<file path="config.mk">
export PLATFORM = ihp-sg13g2
export DESIGN_NAME = ofdm_packet_detect_corr_flat
export DESIGN_NICKNAME = d
export VERILOG_FILES = /design/src/rtl/ofdm_packet_detect_corr_if.sv /design/src/rtl/ofdm_packet_detect_corr.sv /design/src/flat_wrapper.sv
export SDC_FILE = /design/constraint.sdc
export NUM_CORES = 2
export LEC_CHECK = 0
export ABC_AREA = 1
export BUFFER_PORTS_ARGS = -buffer_cell sg13g2_buf_4
export CELL_PAD_IN_SITES_DETAIL_PLACEMENT = 1
export CELL_PAD_IN_SITES_GLOBAL_PLACEMENT = 1
export CORE_ASPECT_RATIO = 0.75
export CORE_UTILIZATION = 50
export CTS_BUF_LIST = sg13g2_buf_4 sg13g2_buf_8 sg13g2_buf_16
export CTS_CLUSTER_DIAMETER = 50
export DETAILED_ROUTE_END_ITERATION = 16
export PLACE_DENSITY = 0.86
export SLEW_MARGIN = 15
export SYNTH_ARGS = -nofsm -noshare
export SYNTH_HDL_FRONTEND = slang
export SYNTH_SLANG_ARGS = --single-unit
</file>
<file path="constraint.sdc">
create_clock -name Clk -period 5.1 [get_ports Clk]
set_input_delay 1.02 -clock Clk [delete_from_list [all_inputs] [get_ports Clk]]
set_output_delay 1.02 -clock Clk [all_outputs]
set_load 0.01 [all_outputs]
</file>
<file path="src/rtl/ofdm_packet_detect_corr_if.sv">
// Sample-pair stream into the delayed-autocorrelation detector
// plus the metric and frame-detect results coming back out.
interface ofdm_packet_detect_corr_if;
  logic              Buffer_Enable;
  logic signed [7:0] DataARe;
  logic signed [7:0] DataAIm;
  logic signed [7:0] DataBRe;
  logic signed [7:0] DataBIm;
  logic              Frame_Done;
  logic              CorrValid;
  logic [21:0]       CorrMetric;
  logic [19:0]       EnergyOut;
  logic              FrameFinded;

  modport master (
    output Buffer_Enable, DataARe, DataAIm,
    output DataBRe, DataBIm, Frame_Done,
    input  CorrValid, CorrMetric, EnergyOut,
    input  FrameFinded
  );

  modport slave (
    input  Buffer_Enable, DataARe, DataAIm,
    input  DataBRe, DataBIm, Frame_Done,
    output CorrValid, CorrMetric, EnergyOut,
    output FrameFinded
  );
endinterface

</file>
<file path="src/rtl/ofdm_packet_detect_corr.sv">
// Delayed-autocorrelation packet detector: 16-beat sliding
// correlation/energy, ratio threshold and run-length detect FSM.
module ofdm_packet_detect_corr #(
  parameter int WIN        = 16,
  parameter int THRESH_NUM = 6,
  parameter int HOLD_CNT   = 32,
  parameter int EMIN       = 1024
) (
  input  logic Clk,
  input  logic Rst_n,
  ofdm_packet_detect_corr_if.slave bus
);
  localparam int WCW  = $clog2(WIN);
  localparam int RUNW = $clog2(HOLD_CNT + 1);

  typedef enum logic [1:0] {
    S_WARM,
    S_SRCH,
    S_FOUND
  } state_t;

  state_t r_state, w_nstate;
  logic [WCW-1:0]  r_wcnt, w_nwcnt;
  logic [RUNW-1:0] r_run, w_nrun, w_runinc;
  logic            w_flush;

  assign w_flush = (r_state == S_FOUND) && bus.Frame_Done;

  // Stage 1: conj product and power of the current sample
  logic signed [15:0] w_ar, w_ai, w_br, w_bi;
  logic signed [15:0] w_rr, w_ii, w_ir, w_ri;
  logic signed [15:0] w_sqr, w_sqi;
  logic signed [16:0] w_pre, w_pim;
  logic [15:0]        w_q;

  assign w_ar  = 16'(bus.DataARe);
  assign w_ai  = 16'(bus.DataAIm);
  assign w_br  = 16'(bus.DataBRe);
  assign w_bi  = 16'(bus.DataBIm);
  assign w_rr  = w_ar * w_br;
  assign w_ii  = w_ai * w_bi;
  assign w_ir  = w_ai * w_br;
  assign w_ri  = w_ar * w_bi;
  assign w_sqr = w_ar * w_ar;
  assign w_sqi = w_ai * w_ai;
  assign w_pre = {w_rr[15], w_rr} + {w_ii[15], w_ii};
  assign w_pim = {w_ir[15], w_ir} - {w_ri[15], w_ri};
  assign w_q   = $unsigned(w_sqr) + $unsigned(w_sqi);

  logic               r_v1;
  logic signed [16:0] r_pre, r_pim;
  logic [15:0]        r_q;

  always_ff @(posedge Clk or negedge Rst_n) begin
    if (!Rst_n) begin
      r_v1  <= 1'b0;
      r_pre <= '0;
      r_pim <= '0;
      r_q   <= '0;
    end else begin
      r_v1 <= bus.Buffer_Enable && !w_flush;
      if (bus.Buffer_Enable) begin
        r_pre <= w_pre;
        r_pim <= w_pim;
        r_q   <= w_q;
      end
    end
  end

  // Stage 2: sliding window sums over a WIN-deep delay line
  logic signed [16:0] r_dl_re [WIN];
  logic signed [16:0] r_dl_im [WIN];
  logic [15:0]        r_dl_q  [WIN];
  logic signed [20:0] r_cre, r_cim;
  logic [19:0]        r_e;
  logic               r_v2;

  always_ff @(posedge Clk or negedge Rst_n) begin
    if (!Rst_n) begin
      for (int i = 0; i < WIN; i++) begin
        r_dl_re[i] <= '0;
        r_dl_im[i] <= '0;
        r_dl_q[i]  <= '0;
      end
      r_cre <= '0;
      r_cim <= '0;
      r_e   <= '0;
      r_v2  <= 1'b0;
    end else if (w_flush) begin
      for (int i = 0; i < WIN; i++) begin
        r_dl_re[i] <= '0;
        r_dl_im[i] <= '0;
        r_dl_q[i]  <= '0;
      end
      r_cre <= '0;
      r_cim <= '0;
      r_e   <= '0;
      r_v2  <= 1'b0;
    end else begin
      r_v2 <= r_v1;
      if (r_v1) begin
        r_dl_re[0] <= r_pre;
        r_dl_im[0] <= r_pim;
        r_dl_q[0]  <= r_q;
        for (int i = 1; i < WIN; i++) begin
          r_dl_re[i] <= r_dl_re[i-1];
          r_dl_im[i] <= r_dl_im[i-1];
          r_dl_q[i]  <= r_dl_q[i-1];
        end
        r_cre <= r_cre
               + {{4{r_pre[16]}}, r_pre}
               - {{4{r_dl_re[WIN-1][16]}}, r_dl_re[WIN-1]};
        r_cim <= r_cim
               + {{4{r_pim[16]}}, r_pim}
               - {{4{r_dl_im[WIN-1][16]}}, r_dl_im[WIN-1]};
        r_e   <= r_e + {4'd0, r_q} - {4'd0, r_dl_q[WIN-1]};
      end
    end
  end

  // Stage 3: alpha-max/beta-min magnitude and ratio test
  logic [20:0] w_acre, w_acim, w_mx, w_mn;
  logic [21:0] w_m;
  logic [24:0] w_lhs, w_rhs;
  logic        w_hit;

  assign w_acre = r_cre[20] ? (~r_cre + 21'd1) : r_cre;
  assign w_acim = r_cim[20] ? (~r_cim + 21'd1) : r_cim;
  assign w_mx   = (w_acre >= w_acim) ? w_acre : w_acim;
  assign w_mn   = (w_acre >= w_acim) ? w_acim : w_acre;
  assign w_m    = {1'b0, w_mx} + 22'(w_mn >> 1);
  assign w_lhs  = {w_m, 3'b000};
  assign w_rhs  = {5'd0, r_e} * 25'(THRESH_NUM);
  assign w_hit  = (r_e >= 20'(EMIN)) && (w_lhs >= w_rhs);

  logic        r_cvalid, r_hit;
  logic [21:0] r_metric;
  logic [19:0] r_energy;

  always_ff @(posedge Clk or negedge Rst_n) begin
    if (!Rst_n) begin
      r_cvalid <= 1'b0;
      r_hit    <= 1'b0;
      r_metric <= '0;
      r_energy <= '0;
    end else begin
      r_cvalid <= r_v2 && !w_flush;
      if (r_v2 && !w_flush) begin
        r_hit    <= w_hit;
        r_metric <= w_m;
        r_energy <= r_e;
      end
    end
  end

  // Detection FSM
  always_ff @(posedge Clk or negedge Rst_n) begin
    if (!Rst_n) begin
      r_state <= S_WARM;
      r_wcnt  <= '0;
      r_run   <= '0;
    end else begin
      r_state <= w_nstate;
      r_wcnt  <= w_nwcnt;
      r_run   <= w_nrun;
    end
  end

  always_comb begin
    w_nstate = r_state;
    w_nwcnt  = r_wcnt;
    w_nrun   = r_run;
    w_runinc = r_run + 1'b1;
    unique case (r_state)
      S_WARM: begin
        if (r_cvalid) begin
          w_nwcnt = r_wcnt + 1'b1;
          if (r_wcnt == WCW'(WIN - 1)) begin
            w_nstate = S_SRCH;
            w_nrun   = r_hit ? RUNW'(1) : '0;
          end
        end
      end
      S_SRCH: begin
        if (r_cvalid) begin
          if (!r_hit) begin
            w_nrun = '0;
          end else begin
            w_nrun = w_runinc;
            if (w_runinc == RUNW'(HOLD_CNT))
              w_nstate = S_FOUND;
          end
        end
      end
      S_FOUND: begin
        if (bus.Frame_Done) begin
          w_nstate = S_WARM;
          w_nwcnt  = '0;
          w_nrun   = '0;
        end
      end
      default: begin
        w_nstate = S_WARM;
        w_nwcnt  = '0;
        w_nrun   = '0;
      end
    endcase
  end

  assign bus.CorrValid   = r_cvalid;
  assign bus.CorrMetric  = r_metric;
  assign bus.EnergyOut   = r_energy;
  assign bus.FrameFinded = (r_state == S_FOUND);
endmodule

</file>
<file path="src/flat_wrapper.sv">
// flat-port wrapper written by rule: the top's interface ports become plain ports
module ofdm_packet_detect_corr_flat 
#(
  parameter int WIN        = 16,
  parameter int THRESH_NUM = 6,
  parameter int HOLD_CNT   = 32,
  parameter int EMIN       = 1024
)
  (Clk, Rst_n, bus_Buffer_Enable, bus_DataARe, bus_DataAIm, bus_DataBRe, bus_DataBIm, bus_Frame_Done, bus_CorrValid, bus_CorrMetric, bus_EnergyOut, bus_FrameFinded);
  ofdm_packet_detect_corr_if bus_i ();
  input  logic Clk;
  input  logic Rst_n;
  input wire logic [$bits(bus_i.Buffer_Enable)-1:0] bus_Buffer_Enable;
  input wire logic [$bits(bus_i.DataARe)-1:0] bus_DataARe;
  input wire logic [$bits(bus_i.DataAIm)-1:0] bus_DataAIm;
  input wire logic [$bits(bus_i.DataBRe)-1:0] bus_DataBRe;
  input wire logic [$bits(bus_i.DataBIm)-1:0] bus_DataBIm;
  input wire logic [$bits(bus_i.Frame_Done)-1:0] bus_Frame_Done;
  output wire logic [$bits(bus_i.CorrValid)-1:0] bus_CorrValid;
  output wire logic [$bits(bus_i.CorrMetric)-1:0] bus_CorrMetric;
  output wire logic [$bits(bus_i.EnergyOut)-1:0] bus_EnergyOut;
  output wire logic [$bits(bus_i.FrameFinded)-1:0] bus_FrameFinded;
  assign bus_i.Buffer_Enable = bus_Buffer_Enable;
  assign bus_i.DataARe = bus_DataARe;
  assign bus_i.DataAIm = bus_DataAIm;
  assign bus_i.DataBRe = bus_DataBRe;
  assign bus_i.DataBIm = bus_DataBIm;
  assign bus_i.Frame_Done = bus_Frame_Done;
  assign bus_CorrValid = bus_i.CorrValid;
  assign bus_CorrMetric = bus_i.CorrMetric;
  assign bus_EnergyOut = bus_i.EnergyOut;
  assign bus_FrameFinded = bus_i.FrameFinded;
  ofdm_packet_detect_corr #(.WIN(WIN), .THRESH_NUM(THRESH_NUM), .HOLD_CNT(HOLD_CNT), .EMIN(EMIN)) u_core (.Clk(Clk), .Rst_n(Rst_n), .bus(bus_i));
endmodule
</file>
Yosys cells after proc, flatten, opt, wreduce, memory -nomap -nowiden

Index checks and enable logic that the tools add are counted.

Add/subtract/negate cells: 14
Multiply operators: 7
$lt $le $gt $ge: 3
Eq/ne operators: 10
Mux-type cells: 34
Bitwise logic cells: 3
Reduce and logical (&&, ||, !) cells: 10

Operator list:

| operator                                                                 | count |
|---|---|
| 272-bit two-way mux                                                      | 4 |
| 256-bit two-way mux                                                      | 2 |
| 21-bit two-way mux                                                       | 8 |
| 8-bit by 8-bit multiplier with 16-bit output                             | 6 |
| 21-bit by 1-bit adder with 21-bit output (second input constant)         | 2 |
| 21-bit adder                                                             | 2 |
| 21-bit NOT                                                               | 2 |
| 21-bit subtractor                                                        | 2 |
| 20-bit two-way mux                                                       | 2 |
| 6-bit two-way mux                                                        | 5 |
| 25-bit by 23-bit >= comparator with 1-bit output                         | 1 |
| 21-bit by 20-bit adder with 22-bit output                                | 1 |
| 20-bit by 2-bit multiplier with 22-bit output (second input constant)    | 1 |
| 21-bit >= comparator                                                     | 1 |
| 20-bit by 16-bit adder with 20-bit output                                | 1 |
| 20-bit by 11-bit >= comparator with 1-bit output (second input constant) | 1 |
| 20-bit by 16-bit subtractor with 20-bit output                           | 1 |
| 6-bit one-hot mux with 3 select lines                                    | 1 |
| 16-bit by 16-bit adder with 17-bit output                                | 1 |
| 16-bit by 16-bit subtractor with 17-bit output                           | 1 |
| 16-bit adder                                                             | 1 |
| 2-bit two-way mux                                                        | 6 |
| 4-bit one-hot mux with 3 select lines                                    | 1 |
| 2-bit by 1-bit inequality test with 1-bit output (second input constant) | 5 |
| 18 further kinds                                                         | 23 |

Register bits after elaboration: 970
Bits of input ports: 36
Output and inout bits: 44
Logic and storage cells: 144

Longest topological paths before layout

Depth in word-level cells: 8
Gate-level depth with buffers: 66
Depth with buffers taken out: 61

Least setup slack after synthesis

Ideal clock, no wire load.

Path type: input to register
From: in bus_DataBIm[2]
To: reg u_core.r_pim[15]
Data arrival time: 4.221 ns
Setup slack: 0.752 ns
Stages: 29
Cell sequence: buf_1 buf_1 nand2_1 xor2_1 xnor2_1 xor2_1 xnor2_1 xor2_1 xor2_1 xor2_1 xor2_1 xnor2_1 xor2_1 xnor2_1 xor2_1 a21oi_1 o21ai_1 a21o_1 a21o_1 nand2_1 nand3_1 nand3_1 nand3_1 nand2_1 nand2_1 nand2_1 o21ai_1 xnor2_1 a21oi_1

Cells in the longest elaborated chain, start to end: 2

Ends and longest elaborated chain:

| element                                        | RTL line                      | RTL |
|---|---|---|
| start: declaration                             | flat_wrapper.sv:17            | `input wire logic [$bits(bus_i.DataBIm)-1:0] bus_DataBIm;` |
| 8-bit by 8-bit multiplier with 16-bit output   | ofdm_packet_detect_corr.sv:43 | `assign w_ri = w_ar * w_bi;` |
| 16-bit by 16-bit subtractor with 17-bit output | ofdm_packet_detect_corr.sv:47 | `assign w_pim = {w_ir[15], w_ir} - {w_ri[15], w_ri};` |
| end signal: assignment                         | ofdm_packet_detect_corr.sv:64 | `r_pim <= w_pim;` |
| end: declaration                               | ofdm_packet_detect_corr.sv:51 | `logic signed [16:0] r_pre, r_pim;` |

No other way between the ends.
A chain may end at the register's enable or synchronous reset.

Worst setup path after layout

From: reg u_core.r_cre[3]
To: reg u_core.r_hit

Cells in the longest elaborated chain, start to end: 8

Ends and longest elaborated chain:

| element                                              | RTL line                                                       | RTL |
|---|---|---|
| start: declaration                                   | ofdm_packet_detect_corr.sv:74                                  | `logic signed [20:0] r_cre, r_cim;` |
| start signal: assignment                             | ofdm_packet_detect_corr.sv:110                                 | `r_cre <= r_cre` |
| 21-bit NOT                                           | ofdm_packet_detect_corr.sv:127                                 | `assign w_acre = r_cre[20] ? (~r_cre + 21'd1) : r_cre;` |
| 21-bit by 1-bit adder with 21-bit output             | ofdm_packet_detect_corr.sv:127                                 |  |
| 21-bit two-way mux (*)                               | ofdm_packet_detect_corr.sv:127                                 |  |
| 21-bit >= comparator                                 | ofdm_packet_detect_corr.sv:129, ofdm_packet_detect_corr.sv:130 |  |
| 21-bit two-way mux (on tied branches)                | ofdm_packet_detect_corr.sv:129, ofdm_packet_detect_corr.sv:130 |  |
| 21-bit by 20-bit adder with 22-bit output (*)        | ofdm_packet_detect_corr.sv:131                                 | `assign w_m = {1'b0, w_mx} + 22'(w_mn >> 1);` |
| 25-bit by 23-bit >= comparator with 1-bit output (*) | ofdm_packet_detect_corr.sv:134                                 | `assign w_hit = (r_e >= 20'(EMIN)) && (w_lhs >= w_rhs);` |
| 1-bit logical AND (*)                                | ofdm_packet_detect_corr.sv:134                                 |  |
| end signal: assignment                               | ofdm_packet_detect_corr.sv:149                                 | `r_hit <= w_hit;` |
| end: declaration                                     | ofdm_packet_detect_corr.sv:136                                 | `logic r_cvalid, r_hit;` |

Mark *: on every way between the ends. The rest lies on a longest branch, timed or not.

==> out/metrics.csv <==
metric;value;unit
Mapped Nets;7485;
CP max FO;8;
R2R cell count;45;
reg-to-reg startpoint;u_core.r_cre[3];
Worst Skew;0.01730;ns
Root Driver;buf_16;
Die Y;431.0;microns
share of cells above drive strength 1;4.621;%
Cells after Synth;7449;
number of diodes;0;
area of all placed cells without fillers;115600;sq um
synthesis-to-finish area growth;10.53;%
Chip Width;563.0;microns
Filler cells;14205;
sequential area share after synthesis;44.61;%
most frequent cells in the layout;nand2_1, o21ai_1, dfrbpq_1, inv_1, buf_1;
TritonCTS clock tree;built;
Setup Viol. Count Final;0;
HPWL after detailed placement;189500;microns
worst min path class;flip-flop to flip-flop;
max_cap viols;0;
GR Util Metal3;21.82;%
row cnt;104;
Metal2 usage;31.35;%
Util after Layout;55.73;%
GRT Residual Overflow;0;
Placement Setup Slack;0.01794;ns
H-tree depth;5;
Crit path top cell by count;nand2_2;
failing checks;max-fanout violations;
Total Wirelength;254200;microns
CTS Buf Count;177;
worst slew pin tran;0.5557;ns
crit path to;u_core.r_hit;
setup_tns;0;ns
WP data required;5.39;ns
PortBufs;78;
largest net degree at the start of global routing;17;
routed via count;51162;
slew margin rel.;77.84;%
initial antenna violation count;0;
vias in the first global route;53101;
Net count, final;7975;
critical path class;flip-flop to flip-flop;
period utilization;94.07;%
crit start category;flip-flop;
status;finished, violations left;
vias per cell;6.425;
Seq cells post-synth;952;
clk buf depth;4;
RD Place Congestion;0.5089;
most common cell after layout, fill and taps aside;nand2_1;
DRT iter0 DRCs;3125;
total die area;242700;sq um
Residual DRC;0;
max-slew violations;0;
mean post-synth cell area;14.04;sq um
ANT nets after route;0;
Critical Path AT;5.09;ns
tap cells;0;
# hold bufs at CTS;0;
core area;207400;sq um
Hold Vio Cnt, Final;0;
CP startpoint;u_core.r_cre[3];
clock latency on the worst-skew pair;0.41;ns
drt pass-1 iters;5;
worst reg2reg endpoint;u_core.r_hit;
Metal4 Use GR;0.4398;%
Clock Sinks;952;
clock slew seen by the registers of the worst setup and hold paths;0.02;ns
Critical Path End Type;flip-flop;
warnings from Yosys;1;
max-fanout violation count;1;
worst stage delay on the critical path;0.23;ns
Post-Syn Area;104600;sq um
Final WS setup;0.3024;ns
Slowest-stage cell, CP;dfrbpq_1;
GRT Max-Usage Layer;Metal2;
IO Pins;80;
Yosys cell types;37;
Post-Place Cell Area;107100;sq um
drt wl/cell;31.92;microns
Fmax;0.2084;GHz
first-pass GRT wire length;386100;microns
min cycle time layout;4.798;ns
Worst R2R Setup Slack;0.30;ns
total track usage;13.17;%
Starting Density;50.42;%
==> metrics by stage <==
step | instances | hold slack, ns
5_1_grt | 7963 | 0.2880
3_3_place_gp | 7739 | 0.2708
2_1_floorplan | 7449 | 0.2610
4_1_cts | 7945 | 0.2446
3_5_place_dp | 7739 | 0.2746
6_report | 7963 | 0.2835
==> routing by layer <==
layer	routed length [microns]	vias to the layer above
Metal5	241	-
Metal4	9715	25
Metal3	116500	1414
Metal2	127700	24518
Metal1	-	25205
==> Yosys cell counts, drive strengths merged <==
cell / n / share of area (%)
o21ai: 1137 / 9.9
xnor2: 583 / 8.1
inv: 828 / 4.3
and3: 1 / 0.012
nand4: 19 / 0.20
or3: 1 / 0.012
a21o: 98 / 1.2
a221oi: 2 / 0.028
nand2b: 104 / 0.92
tielo: 1 / 0.0069
a22oi: 35 / 0.36
dfrbpq: 952 / 45
nand3b: 13 / 0.16
nand2: 1629 / 11
nand3: 92 / 0.80
buf: 415 / 3.1
nor3: 22 / 0.20
nor2b: 126 / 1.1
and2: 114 / 0.99
xor2: 416 / 5.8
mux2: 7 / 0.12
nor2: 432 / 3.0
nor4: 1 / 0.010
or2: 38 / 0.33
a21oi: 383 / 3.3
==> cells by family (layout without fill, tap and decap cells) <==
kind of cell           count (synthesis)  count (layout)  synth area share (%)
multiplexers                           7               7                0.1215
other                                  1               1              0.006942
buffers and inverters               1243            1757                 7.431
AND/OR/NAND/NOR                     2592            2592                 19.19
XOR/XNOR                             999             999                 13.87
flip-flops                           952             952                 44.61
AO/OA/AOI/OAI                       1655            1655                 14.78
==> critical path, delay by kind of cell, from the launching register on <==
family | cells | cell delay, ns
xor gates and xnor gates | 1 | 0.09
and+or+nand+nor | 30 | 3.00
DFF | 1 | 0.23
AOI/OAI and AO/OA | 3 | 0.29
buffers and inverters | 11 | 1.08
==> state kept, by name, indices dropped and copies added (netlist names) <==
signal                 flops
u_core.bus.EnergyOut      20
u_core.r_dl_re           272
u_core.r_q                16
u_core.r_hit               1
u_core.r_v2                1
u_core.r_state             2
u_core.r_cre              21
u_core.r_pre              17
u_core.r_e                20
u_core.r_dl_q            256
u_core.r_dl_im           256
u_core.r_wcnt              4
u_core.bus.CorrMetric     21
u_core.r_run               6
u_core.bus.CorrValid       1
u_core.r_pim              16
u_core.r_cim              21
u_core.r_v1                1
==> final cells by class <==
type	count	area, sq um	area share [%]
sequential	952	46640	40.36
multi-input combinational	5253	50150	43.40
timing repair buffer	726	5955	5.153
clock inverter	23	170.6	0.1476
clock buffer	180	8121	7.027
inverter	828	4521	3.912
tie	1	7.258	0.006280
==> repair_timing <==
item / 4_1_cts / 5_1_grt
hold endpoints to repair: 0 / 0
pin swaps: 0 / 8
setup buffers: 3 / 18
setup endpoints to repair: 1 / 6
gates resized for setup: 0 / 13
gates cloned: 0 / 0
==> worst min-delay path by stage <==
| stage | from | to | slack, ns | cells after the start |
|---|---|---|---|---|
| 3_3_place_gp | u_core.r_dl_q[128] | u_core.r_dl_q[112] | 0.27 | 2 |
| 3_5_place_dp | u_core.r_run[4] | u_core.r_run[4] | 0.27 | 2 |
| 2_1_floorplan | u_core.r_wcnt[3] | u_core.r_wcnt[3] | 0.26 | 2 |
| 4_1_cts | u_core.r_dl_q[85] | u_core.r_dl_q[69] | 0.24 | 2 |
| 5_1_grt | u_core.r_dl_im[149] | u_core.r_dl_im[132] | 0.29 | 2 |
| 6_report | u_core.r_dl_im[149] | u_core.r_dl_im[132] | 0.28 | 2 |
Power is not shown: default switching activity piles up to over one toggle a cycle in this logic, so the estimate is an artifact.
